### config.mk
export PLATFORM = asap7
export DESIGN_NAME = p4_mp_add_ctrl
export DESIGN_NICKNAME = d
export VERILOG_FILES = /design/src/rtl/p4_mp_add_ctrl.sv
export SDC_FILE = /design/constraint.sdc
export NUM_CORES = 1
export LEC_CHECK = 0
export BUFFER_PORTS_ARGS = -buffer_cell BUFx2_ASAP7_75t_R
export CAP_MARGIN = 25
export CORE_MARGIN = 1.2
export CORE_UTILIZATION = 47
export CORNER = TC
export DETAILED_ROUTE_END_ITERATION = 16
export PLACE_DENSITY = 0.76
export REMOVE_ABC_BUFFERS = 1
export SLEW_MARGIN = 10
export SYNTH_ARGS = -nofsm -noshare
export SYNTH_HDL_FRONTEND = slang
export SYNTH_SLANG_ARGS = --single-unit
### constraint.sdc
# times in ps, capacitances in fF
create_clock -name clk -period 244 [get_ports clk]
set_clock_uncertainty 5 [all_clocks]
set_input_delay 24.4 -clock clk [delete_from_list [all_inputs] [get_ports clk]]
set_output_delay 24.4 -clock clk [all_outputs]
set_load 0.5 [all_outputs]
### src/rtl/p4_mp_add_ctrl.sv
// Multi-precision add controller for the P4 adder.
// Streams operand words (least significant first) through an external
// combinational P4 adder and chains the carry from word to word.
// Two-stage pipeline: S1 holds the operand registers that drive the adder;
// S2 captures the adder result and presents it downstream.

package p4_adder_pkg;
    localparam int nbit = 32;
endpackage

module p4_mp_add_ctrl #(
    parameter int NBIT   = p4_adder_pkg::nbit,
    parameter int NWORDS = 4
) (
    input  logic            clk,
    input  logic            rst_n,
    input  logic            in_valid,
    output logic            in_ready,
    input  logic [NBIT-1:0] in_a,
    input  logic [NBIT-1:0] in_b,
    input  logic            in_cin,
    input  logic            in_last,
    output logic [NBIT-1:0] add_a,
    output logic [NBIT-1:0] add_b,
    output logic            add_cin,
    input  logic [NBIT-1:0] add_s,
    input  logic            add_cout,
    output logic            out_valid,
    input  logic            out_ready,
    output logic [NBIT-1:0] out_s,
    output logic            out_last,
    output logic            out_cout,
    output logic [7:0]      out_idx,
    output logic            len_err
);

    // Index of the last word an operand may have before it is cut short.
    localparam logic [7:0] LAST_IDX = 8'(NWORDS - 1);

    typedef enum logic {
        IDLE,
        RUN
    } state_t;

    state_t     state;
    logic       s1_valid;
    logic       s1_last;
    logic [7:0] s1_idx;
    logic [7:0] word_cnt;
    logic       carry_q;

    logic       s1_advance;
    logic       in_xfer;
    logic       out_xfer;
    logic [7:0] cur_idx;
    logic       forced_last;
    logic       eff_last;
    logic       sel_cin;

    // Handshake, word indexing and carry selection for the incoming word.
    // The carry comes from the adder live while the previous word still sits
    // in S1; once that word has moved on, the copy saved in carry_q is used.
    always_comb begin
        s1_advance  = s1_valid && (!out_valid || out_ready);
        in_ready    = !s1_valid || s1_advance;
        in_xfer     = in_valid && in_ready;
        out_xfer    = out_valid && out_ready;
        cur_idx     = (state == IDLE) ? 8'd0 : word_cnt;
        forced_last = !in_last && (cur_idx == LAST_IDX);
        eff_last    = in_last || forced_last;
        sel_cin     = in_cin;
        if (state == RUN) begin
            sel_cin = s1_valid ? add_cout : carry_q;
        end
    end

    // The S2 carry is only reported on the final word of an operand.
    assign out_cout = carry_q & out_last;

    // S1 operand register and operand-framing FSM; an overlong operand is
    // closed at the maximum word count and the following word starts afresh.
    always_ff @(posedge clk or negedge rst_n) begin
        if (!rst_n) begin
            state    <= IDLE;
            s1_valid <= 1'b0;
            s1_last  <= 1'b0;
            s1_idx   <= 8'd0;
            word_cnt <= 8'd0;
            add_a    <= '0;
            add_b    <= '0;
            add_cin  <= 1'b0;
            len_err  <= 1'b0;
        end else begin
            if (in_xfer) begin
                add_a    <= in_a;
                add_b    <= in_b;
                add_cin  <= sel_cin;
                s1_valid <= 1'b1;
                s1_last  <= eff_last;
                s1_idx   <= cur_idx;
                word_cnt <= eff_last ? 8'd0 : cur_idx + 8'd1;
                state    <= eff_last ? IDLE : RUN;
                if (forced_last) begin
                    len_err <= 1'b1;
                end
            end else if (s1_advance) begin
                s1_valid <= 1'b0;
            end
        end
    end

    // S2 result register; holds steady under backpressure and keeps the
    // word's carry so a later word can still chain from it after a gap.
    always_ff @(posedge clk or negedge rst_n) begin
        if (!rst_n) begin
            out_valid <= 1'b0;
            out_s     <= '0;
            out_last  <= 1'b0;
            out_idx   <= 8'd0;
            carry_q   <= 1'b0;
        end else begin
            if (s1_advance) begin
                out_valid <= 1'b1;
                out_s     <= add_s;
                out_last  <= s1_last;
                out_idx   <= s1_idx;
                carry_q   <= add_cout;
            end else if (out_xfer) begin
                out_valid <= 1'b0;
            end
        end
    end

endmodule

==> results of run 1 <==
==> cells in the final DEF (no fill, tap or decap), types with 2 or more instances in the layout <==
cell type,netlist,routed
BUFx2,21,417
DFFASRHQNx1,128,128
TIEHIx1,1,128
INVx1,116,116
AND2x2,107,105
AO21x1,105,105
BUFx3,5,28
BUFx10,0,19
OA21x2,12,12
NAND2x1,10,10
NOR2x1,10,8
OR3x1,7,7
OR2x2,6,6
INVx4,0,6
OAI21x1,4,4
AOI21x1,4,4
INVx6,0,4
OAI22x1,3,3
AO32x1,3,3
BUFx4f,0,3
BUFx6f,2,3
OA31x2,2,2
AND4x1,2,2
OR4x1,2,2
AO31x2,2,2
AND2x4,0,2
NOR2x2,0,2
BUFx4,0,2
INVx5,0,2
INVx3,0,2
BUFx16f,0,2
==> per-stage QoR <==
stage	power [mW]	setup WS (ps)	setup TNS, ps	instances	instance area, um2
after floorplan	0.841	-94.4	-7432	659	86.0
after global placement	1.01	8.44	0	996	108
after detailed placement	1.02	1.08	0	996	108
after CTS	1.69	-7.10	-13.5	1237	128
after global routing	1.75	-11.4	-100	1245	130
final	1.70	-4.70	-25.4	1245	130
==> layer usage <==
metal,vias to the layer above,GRT usage [%],part of all wire [%]
M7,-,0,0
M6,0,0,0
M5,0,4.93,7.0
M4,167,3.30,11
M3,584,23.4,51
M2,3897,22.6,31
M1,2734,-,-
==> power by group <==
group          internal (mW)  total, mW  switching (mW)
Combinational          0.255      0.466           0.211
Sequential             0.593      0.622          0.0293
Clock                  0.331      0.613           0.283
==> path summary, 6_finish.rpt <==
check                                    to       from
worst max-delay path               in_ready  out_valid
worst min-delay path              add_b[15]      rst_n
worst max register to register  word_cnt[6]  out_valid
worst min register to register    s1_idx[1]  s1_idx[1]
max in group asynchronous          out_s[6]      rst_n
min in group clk                   add_a[2]    in_a[2]
==> state kept, by name, indices dropped and copies added (netlist names) <==
register / flops
add_b: 32
carry_q: 1
s1_last: 1
out_idx: 8
state: 1
out_last: 1
out_valid: 1
word_cnt: 8
add_cin: 1
s1_valid: 1
s1_idx: 8
len_err: 1
add_a: 32
out_s: 32
==> worst reg2reg max path: cells and delay by family (launching register included) <==
kind                   cells  stage delay (ps)
flip-flops                 1               70
AO/OA/AOI/OAI              2               40
AND/OR/NAND/NOR            2               82
buffers and inverters      1               32
==> area by class of cell <==
cell class,instances,share of cell area (%)
Clock inverter,14,1.04
Sequential cell,128,37.5
Clock buffer,18,2.74
Tap cell,96,2.16
Multi-Input combinational cell,287,21.0
Tie cell,128,4.32
Inverter,116,3.92
Timing Repair Buffer,458,27.4
==> repair_timing <==
item	CTS	global route
setup endpoints to repair	7	115
hold buffers	207	0
pin swaps	1	25
hold endpoints to repair	233	0
setup buffers	1	5
gates cloned	1	3
gates resized for setup	5	12
==> cell families after synthesis <==
group | Yosys count | synth area share, %
other | 1 | 0.0529
AO/OA/AOI/OAI | 135 | 15.8
flip-flops | 128 | 58.6
AND/OR/NAND/NOR | 149 | 16.1
buffers and inverters | 144 | 8.86
XOR/XNOR | 3 | 0.599
==> impl_metrics.yaml, run 1 <==
outcome:
  status: "finished, violations left"
  violations: "setup timing"
floorplan:
  dieWidth_um: 15.7
  core-area_um2: 171
  rows: 48
  die_h_um: 15.7
  io_pins: 213
  die_area_um2: 245
  start_util_pct: 48.5
grt:
  grt_max_degree: 120
  grt_pass1_wl_um: 3480
  overflow: 0
  grt_pass1_vias: 7079
  grt_usage_pct: 11.1
yosys:
  yosys-top-cells-area: "DFFASRHQNx1 59%, AND2x2 11%, AO21x1 11%, INVx1 6.1%, BUFx2 1.9%"
  synth_top_cell_by_area: "DFFASRHQNx1"
  yosysWarningCount: 1
  synthTopCellsByCount: "128 x DFFASRHQNx1, 116 x INVx1, 107 x AND2x2, 105 x AO21x1, 21 x BUFx2"
  synth_cell_types: 29
  synth_flop_cell: "DFFASRHQNx1"
  netlist_instances: 560
  synth.most_common_cell: "DFFASRHQNx1"
  syn_area_um2: 82.7
  ys_ff_latch: 128
  synth_top_area_share_pct: 58.6
  syn_area_per_cell_um2: 0.148
  async_flop_share_pct: 100
  seq_area_frac_synth_pct: 58.6
cts:
  cts_buffers: 17
  cts_root_buf: "BUFx4"
  cts.clk_slew.worst_paths_ps: 17
  cts_tree: "built"
  htreeDepth: 4
  clockBufferDepth: 2
  clk_latency_ps: 83
  cts.sinks: 128
critical_path:
  cpMaxStageDelayCell: "DFFASRHQNx1"
  crit_fanout: 4
  cp_data_required_time_ps: 215
  cpLargestDelayFamily: "flip-flops"
  ff2ff_setup_slack_ps: -4
  cp_cell_sequence: "OR3x2 > BUFx3"
  end_kind: "output pin"
  crit_cells: 2
  slowest_delay_ps: 70
  start_kind: "flop"
  crit_buf_inv: 1
  path_class: "reg -> out"
  arrival_ps: 219
  reg2reg_depth: 5
power:
  p_leak_nw: 95.3
  ir_drop_mv: 4.52
  power_density_nw_per_um2: 13100
routing:
  drc_errors: 0
  drtPass1Iterations: 4
  vias: 7382
  wl_m4_um: 248
  drt-initial-drc-count: 185
  ant_nets: 0
  wl_m3_um: 1150
  viasPerCell: 5.93
  wirelength_m2_um: 715
  drt-wirelength-per-cell_um: 1.83
  wl_um: 2270
sta:
  rsz0062_at_grt: "yes"
  hold_slack_ps: 0.697
  fin_crit_ps: 249
  drv_slew: 0
  hold_viol: 0
  fmax_ghz: 4.02
  relSlewSlack_pct: 25.4
  min_period_over_period_pct: 102
  setup_ws_ps: -4.70
  finalSetupViolCount: 13
  worst-slew-pin-transition_ps: 239
layout:
  seq_area_um2: 48.5
  layout-drive-gt1-share_pct: 54.5
  syn2layout_area_growth_pct: 56.5
  multi_input_area_um2: 27.2
  antenna_cells: 0
  nets: 1239
  final_util_pct: 75.8
  nFillCells: 771
placement:
  dp_hpwl_um: 1380
  port-buffer-count: 212
  gp_congestion: 0.567
job:
  drv_cap: 0
min_path:
  min_path_type: "in -> async"
(Power assumes the default switching activity.)
==> inputs of run 2 (changes only) <==
--- a/config.mk
+++ b/config.mk
@@ -8,10 +8,10 @@
 export BUFFER_PORTS_ARGS = -buffer_cell BUFx2_ASAP7_75t_R
 export CAP_MARGIN = 25
 export CORE_MARGIN = 1.2
-export CORE_UTILIZATION = 47
+export CORE_UTILIZATION = 45
 export CORNER = TC
 export DETAILED_ROUTE_END_ITERATION = 16
-export PLACE_DENSITY = 0.76
+export PLACE_DENSITY = 0.71
 export REMOVE_ABC_BUFFERS = 1
 export SLEW_MARGIN = 10
 export SYNTH_ARGS = -nofsm -noshare
==> constraint.sdc (replaced) <==
# times in ps, capacitances in fF
create_clock -name clk -period 295 [get_ports clk]
set_clock_uncertainty 5 [all_clocks]
set_input_delay 29.5 -clock clk [delete_from_list [all_inputs] [get_ports clk]]
set_output_delay 29.5 -clock clk [all_outputs]
set_load 0.5 [all_outputs]
==> run 2 against run 1 <==
- die area is 3.7% higher
- highest routed layer unchanged
- setup slack better by 29 ps
- clock power down 14%
- cell area decreased by 2.4%
- global-route usage decreased by 1.1 points
- worst hold slack better by 4.1 ps
- critical path depth rose by 2
- the run now ends clean
==> impl_metrics.yaml, run 2 (synthesis results as in run 1) <==
floorplan:
  die_area_um2: 255
  core-area_um2: 179
  start_util_pct: 46.3
  dieWidth_um: 16.0
  io_pins: 213
  die_h_um: 16.0
  rows: 49
critical_path:
  path_class: "reg -> reg"
  cp_data_required_time_ps: 353
  end_kind: "flop"
  crit_fanout: 51
  arrival_ps: 329
  start_kind: "flop"
cts:
  cts_tree: "built"
  htreeDepth: 4
  clockBufferDepth: 2
  cts.clk_slew.worst_paths_ps: 15
  cts_root_buf: "BUFx4"
  ctsResizeCount: 0
  cts_buffers: 17
  cts.sinks: 128
  clk_latency_ps: 82
sta:
  finalSetupViolCount: 0
  fin_crit_ps: 271
  finalSetupTns_ps: 0
  fmax_ghz: 3.69
  hold_viol: 0
  drv_slew: 0
  rsz0062_at_grt: "no"
  min_period_over_period_pct: 91.9
  relSlewSlack_pct: 50.6
  worst-slew-pin-transition_ps: 158
power:
  p_leak_nw: 90.0
  power_mw: 1.41
  ir_drop_mv: 3.79
  power_density_nw_per_um2: 11100
layout:
  mostFrequentLayoutCells: "419 x BUFx2, 128 x DFFASRHQNx1, 128 x TIEHIx1, 116 x INVx1, 107 x AND2x2"
  layout-drive-gt1-share_pct: 53.2
  nets: 1213
  final_common_cell: "BUFx2"
  antenna_cells: 0
  largestRegisters: "add_a (32), add_b (32), out_s (32)"
  final_util_pct: 70.8
  syn2layout_area_growth_pct: 52.8
  finalInstanceArea_um2: 126
routing:
  wl_um: 2100
  drc_errors: 0
  ant_nets: 0
  wl_m4_um: 225
  drt-initial-drc-count: 161
  drt-wirelength-per-cell_um: 1.72
  wirelength_m2_um: 666
  wl_m3_um: 1050
  viasPerCell: 5.79
  drtPass1Iterations: 3
  vias: 7066
placement:
  gp_congestion: 0.541
  port-buffer-count: 212
  dp_hpwl_um: 1370
  dpl_cell_area_um2: 106
grt:
  overflow: 0
  grt_pass1_vias: 6708
  grt_usage_pct: 10.0
  grt_max_degree: 52
  grt_pass1_wl_um: 3220
job:
  drv_cap: 0
min_path:
  min_path_type: "in -> reg"
outcome:
  status: "finished clean"
run 2: changes by cell type in the layout (fill, tap and decap cells not counted), sizes merged:
| cell | delta |
|---|---|
| INV | -4 |
| BUF | -22 |
run 2: cell type report:
cell class | count | area, um2
Fill cell | 894 | 52.2
Sequential cell | 128 | 48.5
Timing Repair Buffer | 432 | 32.4
Multi-Input combinational cell | 287 | 26.8
Tie cell | 128 | 5.60
Inverter | 116 | 5.07
Clock buffer | 22 | 4.23
Tap cell | 98 | 2.86
Clock inverter | 10 | 0.904
run 2: metal layers:
| layer | up-vias | GRT usage, % | part of all wire, % |
|---|---|---|---|
| M1 | 2683 | - | - |
| M2 | 3723 | 20.4 | 32 |
| M3 | 495 | 21.3 | 50 |
| M4 | 165 | 2.94 | 11 |
| M5 | 0 | 4.38 | 7.5 |
| M6 | 0 | 0 | 0 |
| M7 | - | 0 | 0 |
run 2: path summary, 6_finish.rpt:
path	from	to	cells after the start	slack [ps]
worst min-delay path	in_last	word_cnt[2]	5	5
min in group asynchronous	rst_n	add_a[30]	5	9
max in group asynchronous	rst_n	add_b[22]	5	204
worst max-delay path	s1_valid	add_b[30]	4	24
worst max register to register	s1_valid	add_b[30]	4	24
worst min register to register	s1_idx[1]	s1_idx[1]	1	53
run 2: timing repair:
action,CTS,global route
hold endpoints to repair,137,5
endpoints found under the setup margin,0,0
setup buffers,0,0
hold buffers,204,3
run 2: power breakdown:
group,leakage (nW),switching [mW],internal [mW]
clock,7.33,0.218,0.310
combinational,60.9,0.164,0.198
sequential,21.7,0.0252,0.490
run 2: metrics by stage:
step | setup WS, ps | instances | hold slack, ps
after floorplan | -43.4 | 659 | 3.34
after global placement | 29.3 | 982 | 42.0
after detailed placement | 25.4 | 982 | 43.9
after CTS | 24.1 | 1218 | -15.6
after global routing | 16.3 | 1221 | 0.898
final | 23.9 | 1221 | 4.80
run 2: worst max-delay path, stage by stage (launching register included):
cell and delay (ps):
DFFASRHQNx1 76, OA31x2 65, BUFx24 43, AND2x2 30
AO21x1 16
==> inputs of run 3 (changes only) <==
--- a/config.mk
+++ b/config.mk
@@ -11,6 +11,7 @@
 export CORE_UTILIZATION = 45
 export CORNER = TC
 export DETAILED_ROUTE_END_ITERATION = 16
+export GPL_TIMING_DRIVEN = 0
 export PLACE_DENSITY = 0.71
 export REMOVE_ABC_BUFFERS = 1
 export SLEW_MARGIN = 10
==> run 3 against run 2 <==
- via count is 0.30% lower
- largest cell class unchanged
- clock power about the same
- final cell count hardly changed
- critical path type unchanged
- utilization rose by 0.79 points
- sequential share of layout area decreased by 0.42 points
- combinational power up 2%
==> impl_metrics.yaml, run 3 (synthesis results as in run 1) <==
critical_path:
  cpLargestDelayFamily: "simple AND/OR/NAND/NOR gates"
  start_kind: "flop"
  cp_data_required_time_ps: 352
  arrival_ps: 334
  crit_buf_inv: 2
  slowest_delay_ps: 78
  crit_fanout: 17
  path_class: "reg -> reg"
  cpMaxStageDelayCell: "DFFASRHQNx1"
  end_kind: "flop"
  cp_cell_sequence: "NOR2x1 > NOR2x2 > BUFx10 > BUFx6f > AND2x2 > AO21x1"
grt:
  grt_pass1_wl_um: 3270
  grt_usage_pct: 10.1
  grt_max_degree: 54
  grt_pass1_vias: 6838
  overflow: 0
layout:
  final_util_pct: 71.6
  instances_no_fill: 1222
  syn2layout_area_growth_pct: 54.5
  antenna_cells: 0
  nets: 1214
  nFillCells: 866
  largestRegisters: "add_a (32), add_b (32), out_s (32)"
  finalInstanceArea_um2: 128
  layout-drive-gt1-share_pct: 53.2
  mostFrequentLayoutCells: "417 x BUFx2, 128 x DFFASRHQNx1, 128 x TIEHIx1, 116 x INVx1, 107 x AND2x2"
  final_common_cell: "BUFx2"
placement:
  dp_hpwl_um: 1340
  gp_congestion: 0.554
  port-buffer-count: 212
  dpl_cell_area_um2: 107
  placed_cells: 978
sta:
  worst-slew-pin-transition_ps: 133
  min_period_over_period_pct: 93.8
  fmax_ghz: 3.62
  rsz0062_at_grt: "no"
  relSlewSlack_pct: 58.4
  fin_crit_ps: 277
  finalSetupTns_ps: 0
  finalSetupViolCount: 0
  drv_slew: 0
  hold_viol: 0
cts:
  htreeDepth: 4
  cts.clk_slew.worst_paths_ps: 15
  clk_latency_ps: 82
  clockBufferDepth: 2
  cts.sinks: 128
  cts_tree: "built"
  cts_root_buf: "BUFx4"
  cts_buffers: 17
routing:
  drtPass1Iterations: 5
  wl_um: 2080
  drt-wirelength-per-cell_um: 1.70
  vias: 7045
  drc_errors: 0
  viasPerCell: 5.77
  ant_nets: 0
  drt-initial-drc-count: 134
power:
  p_leak_nw: 92.2
  power_density_nw_per_um2: 11100
  ir_drop_mv: 3.70
  power_mw: 1.42
floorplan:
  io_pins: 213
  dieWidth_um: 16.0
  start_util_pct: 46.3
  rows: 49
  die_h_um: 16.0
  core-area_um2: 179
  die_area_um2: 255
outcome:
  status: "finished clean"
min_path:
  min_path_type: "in -> reg"
job:
  drv_cap: 0
run 3: worst min-delay path: cells and delay by family:
| kind | cells | cell delay (ps) |
|---|---|---|
| buffers and inverters | 3 | 41 |
| AOI/OAI and AO/OA | 1 | 20 |
| and+or+nand+nor | 1 | 14 |
run 3: power breakdown:
group	total [mW]	switching [mW]	internal (mW)
combinational	0.369	0.165	0.205
clock	0.532	0.220	0.313
sequential	0.516	0.0255	0.490
run 3: path summary, 6_finish.rpt:
path | to | slack [ps] | depth (start not counted) | from
min in group asynchronous | add_b[6] | 15 | 5 | rst_n
hold reg to reg | s1_idx[2] | 53 | 1 | s1_idx[2]
setup / recovery | out_s[16] | 18 | 6 | out_valid
max in group asynchronous | add_a[12] | 207 | 5 | rst_n
hold / removal | len_err | 4 | 5 | in_last
setup reg to reg | out_s[16] | 18 | 6 | out_valid
run 3: stage by stage:
stage                     hold slack, ps  worst slack [ps]
after global routing                1.27              10.2
final                               4.07              18.4
after floorplan                     3.34             -43.4
after CTS                          -12.1              5.61
after global placement              53.5             -91.4
after detailed placement            42.5             -28.5
run 3: cell type report:
type / count / area, um2 / area share (%)
Sequential cell: 128 / 48.5 / 38.0
Timing Repair Buffer: 431 / 33.4 / 26.2
Clock inverter: 10 / 0.889 / 0.696
Clock buffer: 22 / 4.26 / 3.33
Tap cell: 98 / 2.86 / 2.24
Multi-Input combinational cell: 289 / 27.2 / 21.3
Inverter: 116 / 5.07 / 3.97
Tie cell: 128 / 5.60 / 4.38
run 3: timing repair:
item                       4_1_cts  5_1_grt
pin swaps                        2        0
gates cloned                     2        0
setup buffers                    5        0
hold buffers                   204        1
setup endpoints to repair       30       17
resized for setup                0        1
hold endpoints to repair       132        1
run 3: metal layers:
layer  vias up  track usage, %  share of wire, %  wire length (um)
M7           -               0                 0                 0
M6           0               0                 0                 0
M5           0            4.30               7.4               154
M4         154            3.19                11               234
M3         469            20.9                49              1020
M2        3733            21.0                32               669
M1        2689               -                 -                 -
